## config.mk

```make
export PLATFORM = asap7
export DESIGN_NAME = hazard_match_tracker
export DESIGN_NICKNAME = d
export VERILOG_FILES = /design/src/rtl/hazard_match_tracker.sv
export SDC_FILE = /design/constraint.sdc
export NUM_CORES = 1
export LEC_CHECK = 0
export BUFFER_PORTS_ARGS = -buffer_cell BUFx2_ASAP7_75t_R
export CAP_MARGIN = 30
export CORE_MARGIN = 1.2
export CORE_UTILIZATION = 60
export CORNER = TC
export CTS_CLUSTER_DIAMETER = 25
export DETAILED_ROUTE_END_ITERATION = 8
export PLACE_DENSITY = 0.95
export REMOVE_ABC_BUFFERS = 1
export SETUP_SLACK_MARGIN = 10.0
export SLEW_MARGIN = 20
export SYNTH_ARGS = -nofsm -noshare
export SYNTH_HDL_FRONTEND = slang
export SYNTH_SLANG_ARGS = --single-unit
```

## constraint.sdc

```tcl
# times in ps, capacitances in fF
create_clock -name clk -period 900 [get_ports clk]
set_input_delay 45 -clock clk [delete_from_list [all_inputs] [get_ports clk]]
set_output_delay 45 -clock clk [all_outputs]
set_load 1 [all_outputs]
```

## src/rtl/hazard_match_tracker.sv

```systemverilog
// Tracks register addresses through the E/M/W stages. It produces forwarding
// match flags, the load-use stall/flush controls and a saturating stall counter.
module hazard_match_tracker #(
    parameter int unsigned CNT_W = 16
) (
    input  logic             clk,
    input  logic             reset,
    input  logic [3:0]       RA1D,
    input  logic [3:0]       RA2D,
    input  logic [3:0]       WA3D,
    input  logic             RegWriteD,
    input  logic             MemtoRegD,
    input  logic             PCSrcE,
    output logic [3:0]       Match,
    output logic             RegWriteM,
    output logic             RegWriteW,
    output logic             StallF,
    output logic             StallD,
    output logic             FlushD,
    output logic             FlushE,
    output logic [CNT_W-1:0] StallCount
);

    localparam logic [3:0] PC_REG = 4'hF;

    logic [3:0]       ra1e_q, ra1e_d;
    logic [3:0]       ra2e_q, ra2e_d;
    logic [3:0]       wa3e_q, wa3e_d;
    logic             regwritee_q, regwritee_d;
    logic             memtorege_q, memtorege_d;
    logic [3:0]       wa3m_q, wa3m_d;
    logic             regwritem_q, regwritem_d;
    logic [3:0]       wa3w_q, wa3w_d;
    logic             regwritew_q, regwritew_d;
    logic [CNT_W-1:0] stall_cnt_q, stall_cnt_d;

    logic             ldr_stall;
    logic             flush_e;

    always_comb begin
        ldr_stall = memtorege_q & regwritee_q & (wa3e_q != PC_REG) &
                    ((RA1D == wa3e_q) | (RA2D == wa3e_q));
        flush_e   = ldr_stall | PCSrcE;

        // R15 is the PC and is never a forwarding source.
        Match[3] = (ra1e_q != PC_REG) & (ra1e_q == wa3m_q);
        Match[2] = (ra1e_q != PC_REG) & (ra1e_q == wa3w_q);
        Match[1] = (ra2e_q != PC_REG) & (ra2e_q == wa3m_q);
        Match[0] = (ra2e_q != PC_REG) & (ra2e_q == wa3w_q);

        StallF     = ldr_stall;
        StallD     = ldr_stall;
        FlushD     = PCSrcE;
        FlushE     = flush_e;
        RegWriteM  = regwritem_q;
        RegWriteW  = regwritew_q;
        StallCount = stall_cnt_q;
    end

    always_comb begin
        ra1e_d      = RA1D;
        ra2e_d      = RA2D;
        wa3e_d      = WA3D;
        regwritee_d = RegWriteD;
        memtorege_d = MemtoRegD;
        if (flush_e) begin
            ra1e_d      = '0;
            ra2e_d      = '0;
            wa3e_d      = '0;
            regwritee_d = 1'b0;
            memtorege_d = 1'b0;
        end

        wa3m_d      = wa3e_q;
        regwritem_d = regwritee_q;
        wa3w_d      = wa3m_q;
        regwritew_d = regwritem_q;

        stall_cnt_d = stall_cnt_q;
        if (ldr_stall && (stall_cnt_q != '1)) begin
            stall_cnt_d = stall_cnt_q + CNT_W'(1);
        end
    end

    always_ff @(posedge clk or negedge reset) begin
        if (!reset) begin
            ra1e_q      <= '0;
            ra2e_q      <= '0;
            wa3e_q      <= '0;
            regwritee_q <= 1'b0;
            memtorege_q <= 1'b0;
            wa3m_q      <= '0;
            regwritem_q <= 1'b0;
            wa3w_q      <= '0;
            regwritew_q <= 1'b0;
            stall_cnt_q <= '0;
        end else begin
            ra1e_q      <= ra1e_d;
            ra2e_q      <= ra2e_d;
            wa3e_q      <= wa3e_d;
            regwritee_q <= regwritee_d;
            memtorege_q <= memtorege_d;
            wa3m_q      <= wa3m_d;
            regwritem_q <= regwritem_d;
            wa3w_q      <= wa3w_d;
            regwritew_q <= regwritew_d;
            stall_cnt_q <= stall_cnt_d;
        end
    end

endmodule

```

## asap7_excerpts/config.mk

```make
# Some lines of asap7/config.mk
# The design's config.mk overrides what is set with ?=.
export DONT_USE_CELLS          = *x1p*_ASAP7* *xp*_ASAP7*
export DONT_USE_CELLS          += SDF* ICG*
export IO_PLACER_H             ?= M4
export IO_PLACER_V             ?= M5
export PLACE_DENSITY ?= 0.60
export MIN_ROUTING_LAYER       ?= M2
export MIN_CLK_ROUTING_LAYER   ?= M4
export MAX_ROUTING_LAYER       ?= M7
```

## asap7_excerpts/tech.lef

```lef
# Some lines of asap7/lef/asap7_tech_1x_201209.lef
LAYER M1
  TYPE ROUTING ;
  DIRECTION VERTICAL ;
  PITCH 0.036 ;
  WIDTH 0.018 ;
END M1
LAYER M2
  TYPE ROUTING ;
  DIRECTION HORIZONTAL ;
  WIDTH 0.018 ;
  PITCH 0.045 0.036 ;
END M2
LAYER M3
  TYPE ROUTING ;
  DIRECTION VERTICAL ;
  PITCH 0.036 ;
  WIDTH 0.018 ;
END M3
LAYER M4
  TYPE ROUTING ;
  DIRECTION HORIZONTAL ;
  PITCH 0.048 ;
  WIDTH 0.024 ;
END M4
LAYER M5
  TYPE ROUTING ;
  DIRECTION VERTICAL ;
  PITCH 0.048 ;
  WIDTH 0.024 ;
END M5
LAYER M6
  TYPE ROUTING ;
  DIRECTION HORIZONTAL ;
  PITCH 0.064 ;
  WIDTH 0.032 ;
END M6
LAYER M7
  TYPE ROUTING ;
  DIRECTION VERTICAL ;
  PITCH 0.064 ;
  WIDTH 0.032 ;
  TYPE ROUTING ;
  DIRECTION VERTICAL ;
END M7
# Some lines of asap7/lef/asap7sc7p5t_28_R_1x_220121a.lef
SITE asap7sc7p5t
  CLASS CORE ;
  SIZE 0.054 BY 0.270 ;
END asap7sc7p5t
```

## asap7_excerpts/setRC.tcl

```tcl
# Some lines of asap7/setRC.tcl
# Resistance in kohm and capacitance in fF, per um of wire. Final timing uses extracted values instead.
set_layer_rc -layer M2 -resistance 4.62311E-02 -capacitance 1.84542E-01
set_layer_rc -layer M3 -resistance 3.63251E-02 -capacitance 1.53955E-01
set_layer_rc -layer M4 -resistance 2.03083E-02 -capacitance 1.89434E-01
set_layer_rc -layer M5 -resistance 1.93005E-02 -capacitance 1.71593E-01
set_layer_rc -layer M6 -resistance 1.18619E-02 -capacitance 1.76146E-01
set_layer_rc -layer M7 -resistance 1.25311E-02 -capacitance 1.47030E-01
set_wire_rc -signal -resistance 3.23151E-02 -capacitance 1.73323E-01
set_wire_rc -clock -resistance 5.13971E-02 -capacitance 1.44549E-01
```

## asap7_excerpts/cells.lib

```liberty
/* Parts of the Liberty data used for synthesis and timing (excerpt, values as in the source). It
   holds, for a selection of cell families, the type with the most total area after synthesis of run
   1. Some cells of the worst setup path after layout of run 1 are included. Some of that path's
   arcs have their delay table, in full. Of an arc's conditions, only those that set its delay on
   the path are kept. Units and nominal conditions, the same in each file, are given once.
   Everything else is left out. */
/* asap7/lib/NLDM/asap7sc7p5t_AO_RVT_TT_nldm_211120.lib.gz */
library (asap7sc7p5t_AO_RVT_TT_nldm_211120) {
  delay_model : table_lookup;
  capacitive_load_unit (1,ff);
  leakage_power_unit : "1pW";
  time_unit : "1ps";
  voltage_unit : "1V";
  input_threshold_pct_fall : 50;
  input_threshold_pct_rise : 50;
  nom_temperature : 25;
  nom_voltage : 0.7;
  output_threshold_pct_fall : 50;
  output_threshold_pct_rise : 50;
  slew_lower_threshold_pct_fall : 10;
  slew_lower_threshold_pct_rise : 10;
  slew_upper_threshold_pct_fall : 90;
  slew_upper_threshold_pct_rise : 90;
  operating_conditions (PVT_0P7V_25C) {
    process : 1;
    temperature : 25;
    voltage : 0.7;
  }
  lu_table_template (delay_template_7x7_x1) {
    variable_1 : input_net_transition;
    variable_2 : total_output_net_capacitance;
  }
  cell (AO21x2_ASAP7_75t_R) {
    area : 0.10206;
    pin (Y) {
      direction : output;
      function : "(A1 * A2) + (B)";
      timing () {
        related_pin : "A2";
        timing_sense : positive_unate;
        timing_type : combinational;
        cell_fall (delay_template_7x7_x1) {
          index_1 ("5, 10, 20, 40, 80, 160, 320");
          index_2 ("1.44, 2.88, 5.76, 11.52, 23.04, 46.08, 92.16");
          values ( \
            "23.5354, 26.9824, 32.6931, 42.7599, 61.7633, 99.2473, 173.997", \
            "24.9563, 28.4278, 34.1788, 44.0796, 63.0937, 100.579, 175.328", \
            "28.0026, 31.4617, 37.1796, 47.2686, 66.2733, 103.749, 178.501", \
            "33.9511, 37.398, 43.0959, 53.2107, 72.2346, 109.7, 184.445", \
            "42.598, 46.2892, 52.2381, 62.551, 81.6795, 119.11, 193.843", \
            "54.65, 58.6022, 64.8778, 75.3364, 94.5397, 132.234, 206.941", \
            "71.016, 75.4902, 82.2718, 93.0711, 112.282, 149.605, 224.652" \
          );
        }
      }
    }
    pin (A1) {
      direction : input;
      capacitance : 0.556339;
      rise_capacitance : 0.556339;
      fall_capacitance : 0.548766;
    }
    pin (A2) {
      direction : input;
      capacitance : 0.5718;
      rise_capacitance : 0.5718;
      fall_capacitance : 0.571398;
    }
    pin (B) {
      direction : input;
      capacitance : 0.572446;
      rise_capacitance : 0.565206;
      fall_capacitance : 0.572446;
    }
  }
}
/* asap7/lib/NLDM/asap7sc7p5t_INVBUF_RVT_TT_nldm_220122.lib.gz */
library (asap7sc7p5t_INVBUF_RVT_TT_nldm_211120) {
  cell (INVx1_ASAP7_75t_R) {
    area : 0.04374;
    leakage_power () {
      value : 51.1588;
    }
    pin (Y) {
      direction : output;
      function : "!A";
    }
    pin (A) {
      direction : input;
      capacitance : 0.619928;
      rise_capacitance : 0.619928;
      fall_capacitance : 0.619647;
    }
  }
}
/* asap7/lib/NLDM/asap7sc7p5t_SEQ_RVT_TT_nldm_220123.lib */
library (asap7sc7p5t_SEQ_RVT_TT_nldm_220123) {
  cell (DFFASRHQNx1_ASAP7_75t_R) {
    area : 0.37908;
    leakage_power () {
      value : 288.555;
    }
    pin (QN) {
      direction : output;
      function : "IQN";
    }
    pin (CLK) {
      direction : input;
      capacitance : 0.462899;
      rise_capacitance : 0.462899;
      fall_capacitance : 0.461096;
    }
    pin (D) {
      direction : input;
      capacitance : 0.561679;
      rise_capacitance : 0.561679;
      fall_capacitance : 0.558755;
    }
    pin (RESETN) {
      direction : input;
      capacitance : 0.73979;
      rise_capacitance : 0.73979;
      fall_capacitance : 0.737324;
    }
    pin (SETN) {
      direction : input;
      capacitance : 1.07945;
      rise_capacitance : 1.07724;
      fall_capacitance : 1.07945;
    }
    ff (IQN,IQNN) {
      clear : "!SETN";
      clocked_on : "CLK";
      next_state : "!D";
      preset : "!RESETN";
    }
  }
}
/* asap7/lib/NLDM/asap7sc7p5t_SIMPLE_RVT_TT_nldm_211120.lib.gz */
library (asap7sc7p5t_SIMPLE_RVT_TT_nldm_211120) {
  lu_table_template (delay_template_7x7_x1) {
    variable_1 : input_net_transition;
    variable_2 : total_output_net_capacitance;
  }
  cell (AND2x2_ASAP7_75t_R) {
    area : 0.08748;
    pin (Y) {
      direction : output;
      function : "(A * B)";
      timing () {
        related_pin : "B";
        timing_sense : positive_unate;
        timing_type : combinational;
        cell_fall (delay_template_7x7_x1) {
          index_1 ("5, 10, 20, 40, 80, 160, 320");
          index_2 ("1.44, 2.88, 5.76, 11.52, 23.04, 46.08, 92.16");
          values ( \
            "19.0076, 22.1021, 27.4, 37.0981, 55.9564, 93.4625, 168.359", \
            "20.6979, 23.8095, 29.1045, 38.8141, 57.6798, 95.1968, 170.106", \
            "24.3725, 27.4639, 32.7735, 42.4365, 61.305, 98.8263, 173.737", \
            "30.8326, 34.0313, 39.3245, 49.0644, 67.8802, 105.382, 180.273", \
            "39.9316, 43.3393, 48.9381, 58.8166, 77.7734, 115.191, 190.062", \
            "52.7046, 56.5145, 62.5248, 72.6568, 91.5942, 129.17, 203.843", \
            "70.514, 74.9035, 81.5415, 92.181, 111.274, 148.692, 223.792" \
          );
        }
      }
    }
    pin (A) {
      direction : input;
      capacitance : 0.483326;
      rise_capacitance : 0.483326;
      fall_capacitance : 0.470103;
    }
    pin (B) {
      direction : input;
      capacitance : 0.526322;
      rise_capacitance : 0.526025;
      fall_capacitance : 0.526322;
    }
  }
  cell (AND3x1_ASAP7_75t_R) {
    area : 0.08748;
    leakage_power () {
      value : 100.76;
    }
    pin (Y) {
      direction : output;
      function : "(A * B * C)";
    }
    pin (A) {
      direction : input;
      capacitance : 0.589755;
      rise_capacitance : 0.589102;
      fall_capacitance : 0.589755;
    }
    pin (B) {
      direction : input;
      capacitance : 0.553015;
      rise_capacitance : 0.553015;
      fall_capacitance : 0.541101;
    }
    pin (C) {
      direction : input;
      capacitance : 0.55229;
      rise_capacitance : 0.55229;
      fall_capacitance : 0.539277;
    }
  }
  cell (OR4x1_ASAP7_75t_R) {
    area : 0.10206;
    leakage_power () {
      value : 88.8269;
    }
    pin (Y) {
      direction : output;
      function : "(A) + (B) + (C) + (D)";
    }
    pin (A) {
      direction : input;
      capacitance : 0.596175;
      rise_capacitance : 0.596175;
      fall_capacitance : 0.592498;
    }
    pin (B) {
      direction : input;
      capacitance : 0.551855;
      rise_capacitance : 0.541074;
      fall_capacitance : 0.551855;
    }
    pin (C) {
      direction : input;
      capacitance : 0.547777;
      rise_capacitance : 0.537029;
      fall_capacitance : 0.547777;
    }
    pin (D) {
      direction : input;
      capacitance : 0.567232;
      rise_capacitance : 0.554792;
      fall_capacitance : 0.567232;
    }
  }
  cell (XNOR2x2_ASAP7_75t_R) {
    area : 0.16038;
    leakage_power () {
      value : 236.537;
    }
    pin (Y) {
      direction : output;
      function : "(A * B) + (!A * !B)";
      timing () {
        related_pin : "B";
        timing_sense : negative_unate;
        timing_type : combinational;
        when : "!A";
        cell_fall (delay_template_7x7_x1) {
          index_1 ("5, 10, 20, 40, 80, 160, 320");
          index_2 ("1.44, 2.88, 5.76, 11.52, 23.04, 46.08, 92.16");
          values ( \
            "34.1295, 37.7838, 43.7251, 54.0229, 73.1925, 110.789, 185.707", \
            "35.6131, 39.2336, 45.1802, 55.4651, 74.6497, 112.252, 187.178", \
            "38.2382, 41.883, 47.8217, 58.1077, 77.2829, 114.908, 189.825", \
            "42.1618, 45.8018, 51.7357, 62.0223, 81.1895, 118.785, 193.701", \
            "47.7911, 51.4048, 57.3205, 67.564, 86.7248, 124.338, 199.27", \
            "55.7011, 59.3283, 65.2642, 75.5284, 94.6766, 132.29, 207.137", \
            "66.5066, 70.1011, 76.0546, 86.3914, 105.582, 143.169, 218.006" \
          );
        }
      }
    }
    pin (A) {
      direction : input;
      capacitance : 0.972655;
      rise_capacitance : 0.968393;
      fall_capacitance : 0.972655;
    }
    pin (B) {
      direction : input;
      capacitance : 0.940348;
      rise_capacitance : 0.940348;
      fall_capacitance : 0.83577;
    }
  }
}
```

# Cells and area after synthesis of run 1, for the excerpt's cell types
# synth_cells_by_type
lib_cell	n	area_um2
DFFASRHQNx1	40	15.163
XNOR2x2	22	3.528
AND3x1	18	1.575
OR4x1	15	1.531
INVx1	31	1.356
AO21x2	1	0.102
AND2x2	1	0.087
other types (20)	53	6.474
all cells	181	29.816

# Worst setup path after layout of run 1, arc by arc
# Loads are pin plus wire capacitance. Wire resistance can move a delay away from a plain table lookup.
# layout_path_start
path_type	flip-flop to output port
launch_clock_arrival_ps	51.9
# layout_arcs
lib_cell	arc	edge_in_out	wire_delay_in_ps	in_slew_ps	fanout	output_load_fF	arc_delay_ps
DFFASRHQNx1	CLK to QN	rise to rise	0.0	32.5	4	3.62	77.0
XNOR2x2	B to Y	rise to fall	0.4	46.7	1	0.87	41.7
OR4x1	D to Y	fall to fall	0.1	10.2	1	0.76	37.9
AO21x2	A2 to Y	fall to fall	0.1	14.1	32	22.53	61.9
AND2x2	B to Y	fall to fall	3.1	87.4	1	0.80	39.6
INVx1	A to Y	fall to rise	0.1	10.8	1	0.70	8.8
BUFx2	A to Y	rise to rise	0.1	9.7	1	1.27	18.4
# layout_capture
arrival_ps	341.2
required_time_ps	855.0
slack_ps	513.8

==> results of run 1 <==
[cell families (layout without fill, tap and decap cells)]
| logic type | after synthesis | count (layout) | share of synthesized area, % |
|---|---|---|---|
| simple gates | 60 | 60 | 20.1 |
| flops | 40 | 40 | 50.9 |
| buf+inv | 40 | 88 | 7.68 |
| xor+xnor | 35 | 35 | 19.5 |
| compound gates | 5 | 5 | 1.71 |
| other cells | 1 | 40 | 0.147 |
[flip-flops by register name, summed over array words and instances, names as in the netlist]
register / count
StallCount: 16
ra1e_q: 4
ra2e_q: 4
wa3e_q: 4
wa3m_q: 4
wa3w_q: 4
RegWriteM: 1
RegWriteW: 1
memtorege_q: 1
regwritee_q: 1
[metrics by stage]
stage	area [um2]	hold slack, ps
4_1_cts	35.8	1.69
6_report	36.3	3.70
2_1_floorplan	30.6	23.8
3_5_place_dp	35.2	50.0
5_1_grt	36.3	0.701
3_3_place_gp	35.2	49.1
[per-layer routing]
layer  GRT usage, %  vias to the layer above
M3             14.0                      131
M5             2.87                        0
M1                -                      700
M2             13.5                     1012
M6                0                        0
M7                0                        -
M4             3.31                       29
[worst reg2reg max path: stages, from the launching register on]
cell	delay [ps]
DFFASRHQNx1	84
OR4x2	57
OR4x1	68
NOR3x2	37
OR5x1	39
XNOR2x1	23
[cells in the mapped netlist (2+ instances only)]
master       count
OR3x2            4
BUFx2            4
AND3x1          18
OR3x1            6
NOR2x1           3
AND4x1           2
BUFx6f           4
NAND2x1          2
INVx1           31
AND5x1           2
XNOR2x2         22
XNOR2x1         13
OR4x1           15
DFFASRHQNx1     40
AO21x1           2
OR5x1            2
[final cells by class]
type | count | area share, %
clock buffers | 7 | 1.77
tie cells | 40 | 4.82
flip-flops and latches | 40 | 41.8
repair buffers | 49 | 9.84
well taps | 50 | 4.01
multi-input cells | 100 | 33.9
inverters | 32 | 3.89
[power by group through the flow]
stage / Clock (mW) / Sequential (mW) / Combinational, mW
2_1_floorplan: 0 / 0.0459 / 0.0134
3_3_place_gp: 0 / 0.0464 / 0.0196
3_5_place_dp: 0 / 0.0464 / 0.0200
4_1_cts: 0.0274 / 0.0453 / 0.0200
5_1_grt: 0.0291 / 0.0456 / 0.0216
6_report: 0.0275 / 0.0453 / 0.0203
[what timing repair did]
item / in CTS / in global routing
resized for setup: 0 / 0
hold buffers: 0 / 7
endpoints found under the hold margin: 0 / 7
[final timing paths]
kind                                 endpoint  slack, ps  cells after the start
worst min-delay path                wa3e_q[2]          4                      2
max in group asynchronous           RegWriteM        841                      1
min in group asynchronous       StallCount[1]         15                      1
worst max-delay path                   FlushE        514                      6
worst min register to register      RegWriteW         44                      1
worst max register to register  StallCount[3]        575                      5
==> results.json, run 1 <==
{
  "coreArea_um2": 47.0,
  "die_height_um": 9.45,
  "placementRows": 25,
  "route.m3.wl_um": 257,
  "place_ws_ps": 580,
  "synth_area_per_cell_um2": 0.165,
  "wl_um": 485,
  "clock-sinks": 40,
  "dieArea_um2": 89.3,
  "yosys_most_used_dff": "DFFASRHQNx1",
  "nFillCells": 201,
  "yosysUniqueCellTypes": 27,
  "p_total_uw": 93.1,
  "cp_max_fo": 32,
  "synth_top_area_cell": "DFFASRHQNx1",
  "finalHoldViolations": 0,
  "hold_start": "WA3D[2]",
  "crit_chain": "XNOR2x2 > OR4x1 > AO21x2 > AND2x2 > INVx1 > BUFx2",
  "grt_max_degree": 41,
  "dp_cells": 304,
  "grt_pass1_vias": 1770,
  "fin_cells": 318,
  "drv_slew": 0,
  "outcome": "finished clean",
  "fin_util_pct": 77.2,
  "endpoint_kind": "primary output",
  "leakage_nw": 22.9,
  "mostFrequentLayoutCells": "BUFx2 (55), DFFASRHQNx1 (40), TIEHIx1 (40), INVx1 (31), XNOR2x2 (22)",
  "p_seq_share_pct": 48.6,
  "clock_latency_ps": 53,
  "wl_m4_um": 53,
  "synthArstFlopShare_pct": 100,
  "yosysSeqAreaShare_pct": 50.9,
  "multi_input_area_um2": 12.3,
  "worstSetupStartpoint": "wa3e_q[2]",
  "port_buffers": 42,
  "first_pass_iters": 3,
  "slew_headroom_pct": 44.9,
  "crit_arrival_ps": 341,
  "grt_pass1_wl_um": 781,
  "p_per_area_nw_per_um2": 2560,
  "wl_per_cell_um": 1.53,
  "netlist_instances": 181,
  "rsz0062_at_grt": "false",
  "nNetsFinal": 285,
  "dieWidth_um": 9.45,
  "final-seq-area_um2": 15.2,
  "postCtsSetupBuffers": 0,
  "wl_m2_um": 149,
  "syn_to_final_growth_pct": 21.8,
  "synthTopCellsByArea": "DFFASRHQNx1 (51%), XNOR2x2 (12%), XNOR2x1 (7.6%), AND3x1 (5.3%), OR4x1 (5.1%)",
  "postLayoutSetupSlackWorst_ps": 514,
  "clockBufferDepth": 2,
  "grt_usage_pct": 6.87,
  "start_util_pct": 63.4,
  "htree_levels": 2,
  "path_clk_slew_ps": 33,
  "drt_iter0_drc": 33,
  "reg2reg_from": "StallCount[0]",
  "critPathKind": "reg2out",
  "tightestPinTransition_ps": 176,
  "crit_path_top_delay_cell": "DFFASRHQNx1",
  "layout_commonest_cell": "BUFx2",
  "root_buffer": "BUFx2",
  "setup_viol": 0,
  "switching_share_pct": 31.5,
  "power.share.combinational_pct": 21.9,
  "period_minus_slack_ps": 386,
  "gr-total-overflow": 0,
  "drc": 0,
  "yosysWarnings": 1,
  "fin_setup_tns_ps": 0,
  "p_sw_uw": 29.3,
  "synth_top_area_share_pct": 50.9,
  "worst_ep_required_time_ps": 855,
  "p_clk_share_pct": 29.5,
  "gp_congestion": 0.513,
  "ys_ff_latch": 40,
  "diodes": 0,
  "crit_path_max_incr_delay_ps": 77,
  "p_int_uw": 63.7,
  "cap_violations": 0,
  "clock-skew-final_ps": 5.09,
  "layout-drive-gt1-share_pct": 33.6,
  "fmax_mhz": 2590,
  "ant_nets": 0,
  "routed.top_layer": "M5",
  "critPathLaunchType": "flip-flop",
  "irDropWorstVdd_mv": 0.605,
  "hpwl_um": 371,
  "synth_area_um2": 29.8,
  "cts_tree": "built",
  "num_vias": 1872,
  "critPathBufInv": 2,
  "ioPinCount": 43,
  "crit_family": "simple AND/OR/NAND/NOR gates",
  "period_share_pct": 42.9,
  "via_per_inst": 5.89,
  "cts_made_buffers": 5,
  "hold_class": "in2reg"
}
Note: power is estimated with default switching activity, not from simulation.
==> run 2, diff against run 1 <==
--- a/config.mk
+++ b/config.mk
@@ -8,11 +8,11 @@
 export BUFFER_PORTS_ARGS = -buffer_cell BUFx2_ASAP7_75t_R
 export CAP_MARGIN = 30
 export CORE_MARGIN = 1.2
-export CORE_UTILIZATION = 60
+export CORE_UTILIZATION = 50
 export CORNER = TC
 export CTS_CLUSTER_DIAMETER = 25
 export DETAILED_ROUTE_END_ITERATION = 8
-export PLACE_DENSITY = 0.95
+export PLACE_DENSITY = 0.88
 export REMOVE_ABC_BUFFERS = 1
 export SETUP_SLACK_MARGIN = 10.0
 export SLEW_MARGIN = 20
==> constraint.sdc (replaced) <==
# times in ps, capacitances in fF
create_clock -name clk -period 340 [get_ports clk]
set_input_delay 17 -clock clk [delete_from_list [all_inputs] [get_ports clk]]
set_output_delay 17 -clock clk [all_outputs]
set_load 1 [all_outputs]
==> results.json, run 2 (same netlist as run 1, synthesis figures left out) <==
{
  "leakage_nw": 26.2,
  "drt_iter0_drc": 43,
  "gr-total-overflow": 0,
  "wl_m2_um": 168,
  "grt_usage_pct": 6.49,
  "fmax_mhz": 3200,
  "clock-sinks": 40,
  "cap_violations": 0,
  "rr_worst_depth": 7,
  "start_util_pct": 51.4,
  "placementRows": 28,
  "crit_arrival_ps": 349,
  "coreArea_um2": 58.0,
  "reg2reg_from": "wa3e_q[0]",
  "dieWidth_um": 10.1,
  "clock_latency_ps": 54,
  "die_height_um": 10.1,
  "grt_pass1_vias": 1962,
  "endpoint_kind": "flip-flop",
  "irDropWorstVdd_mv": 1.47,
  "r2r-end": "StallCount[3]",
  "hold_class": "in2async",
  "clockBufferDepth": 2,
  "path_clk_slew_ps": 36,
  "diodes": 0,
  "port_buffers": 42,
  "layout_commonest_cell": "BUFx2",
  "route.m3.wl_um": 258,
  "crit_chain": "XNOR2x2 > OR4x1 > AO21x2 > BUFx6f > BUFx3 > OR5x1 > XNOR2x1",
  "critPathCapture": "StallCount[3]",
  "largest_reg_flops": 16,
  "layout-drive-gt1-share_pct": 40.3,
  "htree_levels": 2,
  "root_buffer": "BUFx2",
  "hpwl_um": 362,
  "outcome": "complete, but fails checks",
  "cts_tree": "built",
  "period_minus_slack_ps": 312,
  "mostFrequentLayoutCells": "BUFx2 (77), DFFASRHQNx1 (40), TIEHIx1 (40), INVx1 (31), XNOR2x2 (22)",
  "first_pass_iters": 2,
  "worstSetupStartpoint": "wa3e_q[0]",
  "syn_to_final_growth_pct": 30.9,
  "via_per_inst": 5.66,
  "setup_viol": 0,
  "tightestPinTransition_ps": 178,
  "clock-skew-final_ps": 5.62,
  "slew_headroom_pct": 44.4,
  "wl_um": 504,
  "finalHoldViolations": 2,
  "num_vias": 2014,
  "cts_made_buffers": 5,
  "critPathLaunchType": "flip-flop",
  "p_total_uw": 254,
  "drv_slew": 0,
  "ioPinCount": 43,
  "ant_nets": 0,
  "grt_pass1_wl_um": 846,
  "nNetsFinal": 317,
  "rsz0062_at_grt": "false",
  "drc": 0,
  "grt_max_degree": 41,
  "gp_congestion": 0.528,
  "fin_setup_tns_ps": 0,
  "routed.top_layer": "M5",
  "dieArea_um2": 102,
  "nFillCells": 272,
  "wl_per_cell_um": 1.42,
  "whs_ps": -1.84,
  "critPathKind": "reg2reg",
  "period_share_pct": 91.9,
  "crit_path_top_delay_cell": "DFFASRHQNx1",
  "wl_m4_um": 51,
  "crit_path_max_incr_delay_ps": 77,
  "r2r_slack_ps": 28,
  "worst_ep_required_time_ps": 376,
  "failed_checks": "negative hold slack",
  "cp_max_fo": 5,
  "p_per_area_nw_per_um2": 6500
}
[run 2: cell types whose count changed in the layout (fill, tap and decap cells not counted)]
cell and delta:
BUFx3 +8, BUFx6f +1, BUFx2 +22, AO21x1 +1
[run 2: final cells by class]
cell class	count	area, um2	area share [%]
Sequential cell	40	15.2	38.8
Multi-Input combinational cell	101	12.4	31.8
Timing Repair Buffer	80	6.02	15.4
Tie cell	40	1.75	4.48
Tap cell	56	1.63	4.18
Inverter	32	1.41	3.62
Clock buffer	7	0.642	1.64
[run 2: metrics by stage]
step | setup slack [ps] | cells | hold WS, ps | cell area (um2) | util, %
finish | 27.6 | 356 | -1.84 | 39.0 | 67.3
global route | 19.8 | 356 | 2.80 | 39.0 | 67.3
CTS | 10.6 | 350 | 5.06 | 38.4 | 66.3
detailed placement | 33.0 | 312 | 36.7 | 35.5 | 61.3
global placement | 38.2 | 312 | 36.5 | 35.5 | 61.3
floorplan | 34.3 | 212 | -4.16 | 30.6 | -
[run 2: timing repair]
item / CTS / global route
endpoints found under the hold margin: 54 / 0
setup buffers: 1 / 6
resized for setup: 0 / 0
gates cloned: 1 / 0
hold buffers: 29 / 0
endpoints found under the setup margin: 1 / 1
pin swaps: 1 / 1
[run 2: routing by layer]
layer | GRT usage [%] | up-vias
M6 | 0 | 0
M2 | 12.7 | 1109
M5 | 2.64 | 0
M3 | 13.8 | 118
M7 | 0 | -
M4 | 2.54 | 26
M1 | - | 761
[run 2: report_power, final]
group / total (mW) / leakage [nW] / internal [mW] / switching, mW
Combinational: 0.0628 / 19.0 / 0.0356 / 0.0272
Sequential: 0.118 / 6.47 / 0.108 / 0.00962
Clock: 0.0728 / 0.716 / 0.0302 / 0.0427
Total: 0.254 / 26.2 / 0.174 / 0.0794
[run 2: worst max-delay path, delay by kind of cell (launching register included)]
family	cells	cell delay (ps)
xor+xnor	2	55
flops	1	77
buf+inv	2	39
simple gates	2	94
compound gates	1	31
[run 2: worst min path at each step]
stage | start | slack (ps) | cells after the start | endpoint
4_1_cts | RegWriteD | 5 | 4 | regwritee_q
3_3_place_gp | WA3D[0] | 36 | 2 | wa3e_q[0]
3_5_place_dp | RegWriteD | 37 | 2 | regwritee_q
5_1_grt | RegWriteD | 3 | 4 | regwritee_q
2_1_floorplan | reset | -4 | 0 | RegWriteM
6_report | reset | -2 | 2 | StallCount[9]
==> run 3, diff against run 2 <==
--- a/config.mk
+++ b/config.mk
@@ -12,6 +12,7 @@
 export CORNER = TC
 export CTS_CLUSTER_DIAMETER = 25
 export DETAILED_ROUTE_END_ITERATION = 8
+export GPL_TIMING_DRIVEN = 0
 export PLACE_DENSITY = 0.88
 export REMOVE_ABC_BUFFERS = 1
 export SETUP_SLACK_MARGIN = 10.0
==> results.json, run 3 (same netlist as run 1, synthesis figures left out) <==
{
  "ioPinCount": 43,
  "route.m3.wl_um": 298,
  "critPathKind": "reg2reg",
  "crit_arrival_ps": 355,
  "nNetsFinal": 314,
  "irDropWorstVdd_mv": 1.63,
  "htree_levels": 2,
  "clock-skew-final_ps": 5.38,
  "gp_congestion": 0.527,
  "port_buffers": 42,
  "cts_made_buffers": 5,
  "clockBufferDepth": 2,
  "p_total_uw": 255,
  "path_clk_slew_ps": 37,
  "dieArea_um2": 102,
  "wl_um": 536,
  "whs_ps": 3.02,
  "period_minus_slack_ps": 318,
  "via_per_inst": 5.72,
  "cp_max_fo": 9,
  "p_per_area_nw_per_um2": 6560,
  "grt_max_degree": 41,
  "placementRows": 28,
  "cts_tree": "built",
  "drv_slew": 0,
  "period_share_pct": 93.6,
  "clock-sinks": 40,
  "hold_class": "in2async",
  "drt_iter0_drc": 34,
  "diodes": 0,
  "rsz0062_at_grt": "false",
  "hpwl_um": 373,
  "wl_m4_um": 62,
  "root_buffer": "BUFx2",
  "die_height_um": 10.1,
  "critPathLaunchType": "flip-flop",
  "finalHoldViolations": 0,
  "largest_reg_flops": 16,
  "dpl-instance-area_um2": 35.3,
  "routed.top_layer": "M5",
  "tightestPinTransition_ps": 171,
  "layout_commonest_cell": "BUFx2",
  "wl_m2_um": 151,
  "leakage_nw": 26.0,
  "wl_per_cell_um": 1.52,
  "coreArea_um2": 58.0,
  "fin_area_um2": 38.8,
  "cap_violations": 0,
  "first_pass_iters": 4,
  "dieWidth_um": 10.1,
  "fin_cells": 353,
  "fmax_mhz": 3140,
  "setup_viol": 0,
  "num_vias": 2018,
  "layout-drive-gt1-share_pct": 40.1,
  "syn_to_final_growth_pct": 30.3,
  "grt_pass1_wl_um": 890,
  "endpoint_kind": "flip-flop",
  "ant_nets": 0,
  "grt_usage_pct": 6.94,
  "outcome": "finished clean",
  "nFillCells": 268,
  "mostFrequentLayoutCells": "BUFx2 (77), DFFASRHQNx1 (40), TIEHIx1 (40), INVx1 (31), XNOR2x2 (22)",
  "dp_cells": 310,
  "slew_headroom_pct": 46.5,
  "clock_latency_ps": 54,
  "grt_pass1_vias": 2039,
  "drc": 0,
  "worst_ep_required_time_ps": 377,
  "start_util_pct": 51.4,
  "gr-total-overflow": 0,
  "fin_setup_tns_ps": 0
}
[run 3: path summary, 6_finish.rpt]
check / cells after the start / slack, ps / end / startpoint
max: 7 / 22 / StallCount[3] / wa3e_q[0]
min: 2 / 3 / StallCount[9] / reset
max reg2reg: 7 / 22 / StallCount[3] / wa3e_q[0]
min reg2reg: 1 / 48 / RegWriteW / RegWriteM
max in group asynchronous: 2 / 297 / wa3e_q[3] / reset
min in group clk: 4 / 7 / regwritee_q / RegWriteD
[run 3: worst max-delay path, cell delays in order (launching register included)]
cell	delay (ps)
DFFASRHQNx1	78
XNOR2x2	41
OR4x1	42
AO21x2	30
BUFx6f	21
BUFx6f	21
OR5x1	52
XNOR2x1	15
[run 3: timing repair]
action	in CTS	in global routing
cloned	1	0
pin swaps	1	0
hold buffers	29	0
setup buffers	4	2
endpoints found under the setup margin	3	8
endpoints found under the hold margin	54	0
resized for setup	0	1
[run 3: metrics by stage]
step	setup slack, ps	utilization [%]
global route	14.5	67.0
CTS	12.5	66.7
detailed placement	12.3	61.0
global placement	18.0	61.0
finish	21.8	67.0
floorplan	34.3	-
[run 3: final cells by class]
cell class	instances	area, um2	area share [%]
inverters	32	1.41	3.64
tie cells	40	1.75	4.50
clock buffers	7	0.642	1.65
multi-input cells	101	12.4	32.0
well taps	56	1.63	4.20
flip-flops and latches	40	15.2	39.0
repair buffers	77	5.82	15.0
[run 3: report_power, final]
group	total (mW)	internal, mW	switching [mW]
logic	0.0626	0.0363	0.0263
clock network	0.0727	0.0302	0.0426
registers	0.119	0.109	0.0110
[run 3: layer usage]
metal / up-vias / GRT usage, %
M1: 757 / -
M2: 1090 / 12.5
M3: 142 / 15.6
M4: 29 / 3.10
M5: 0 / 2.43
M6: 0 / 0
M7: - / 0
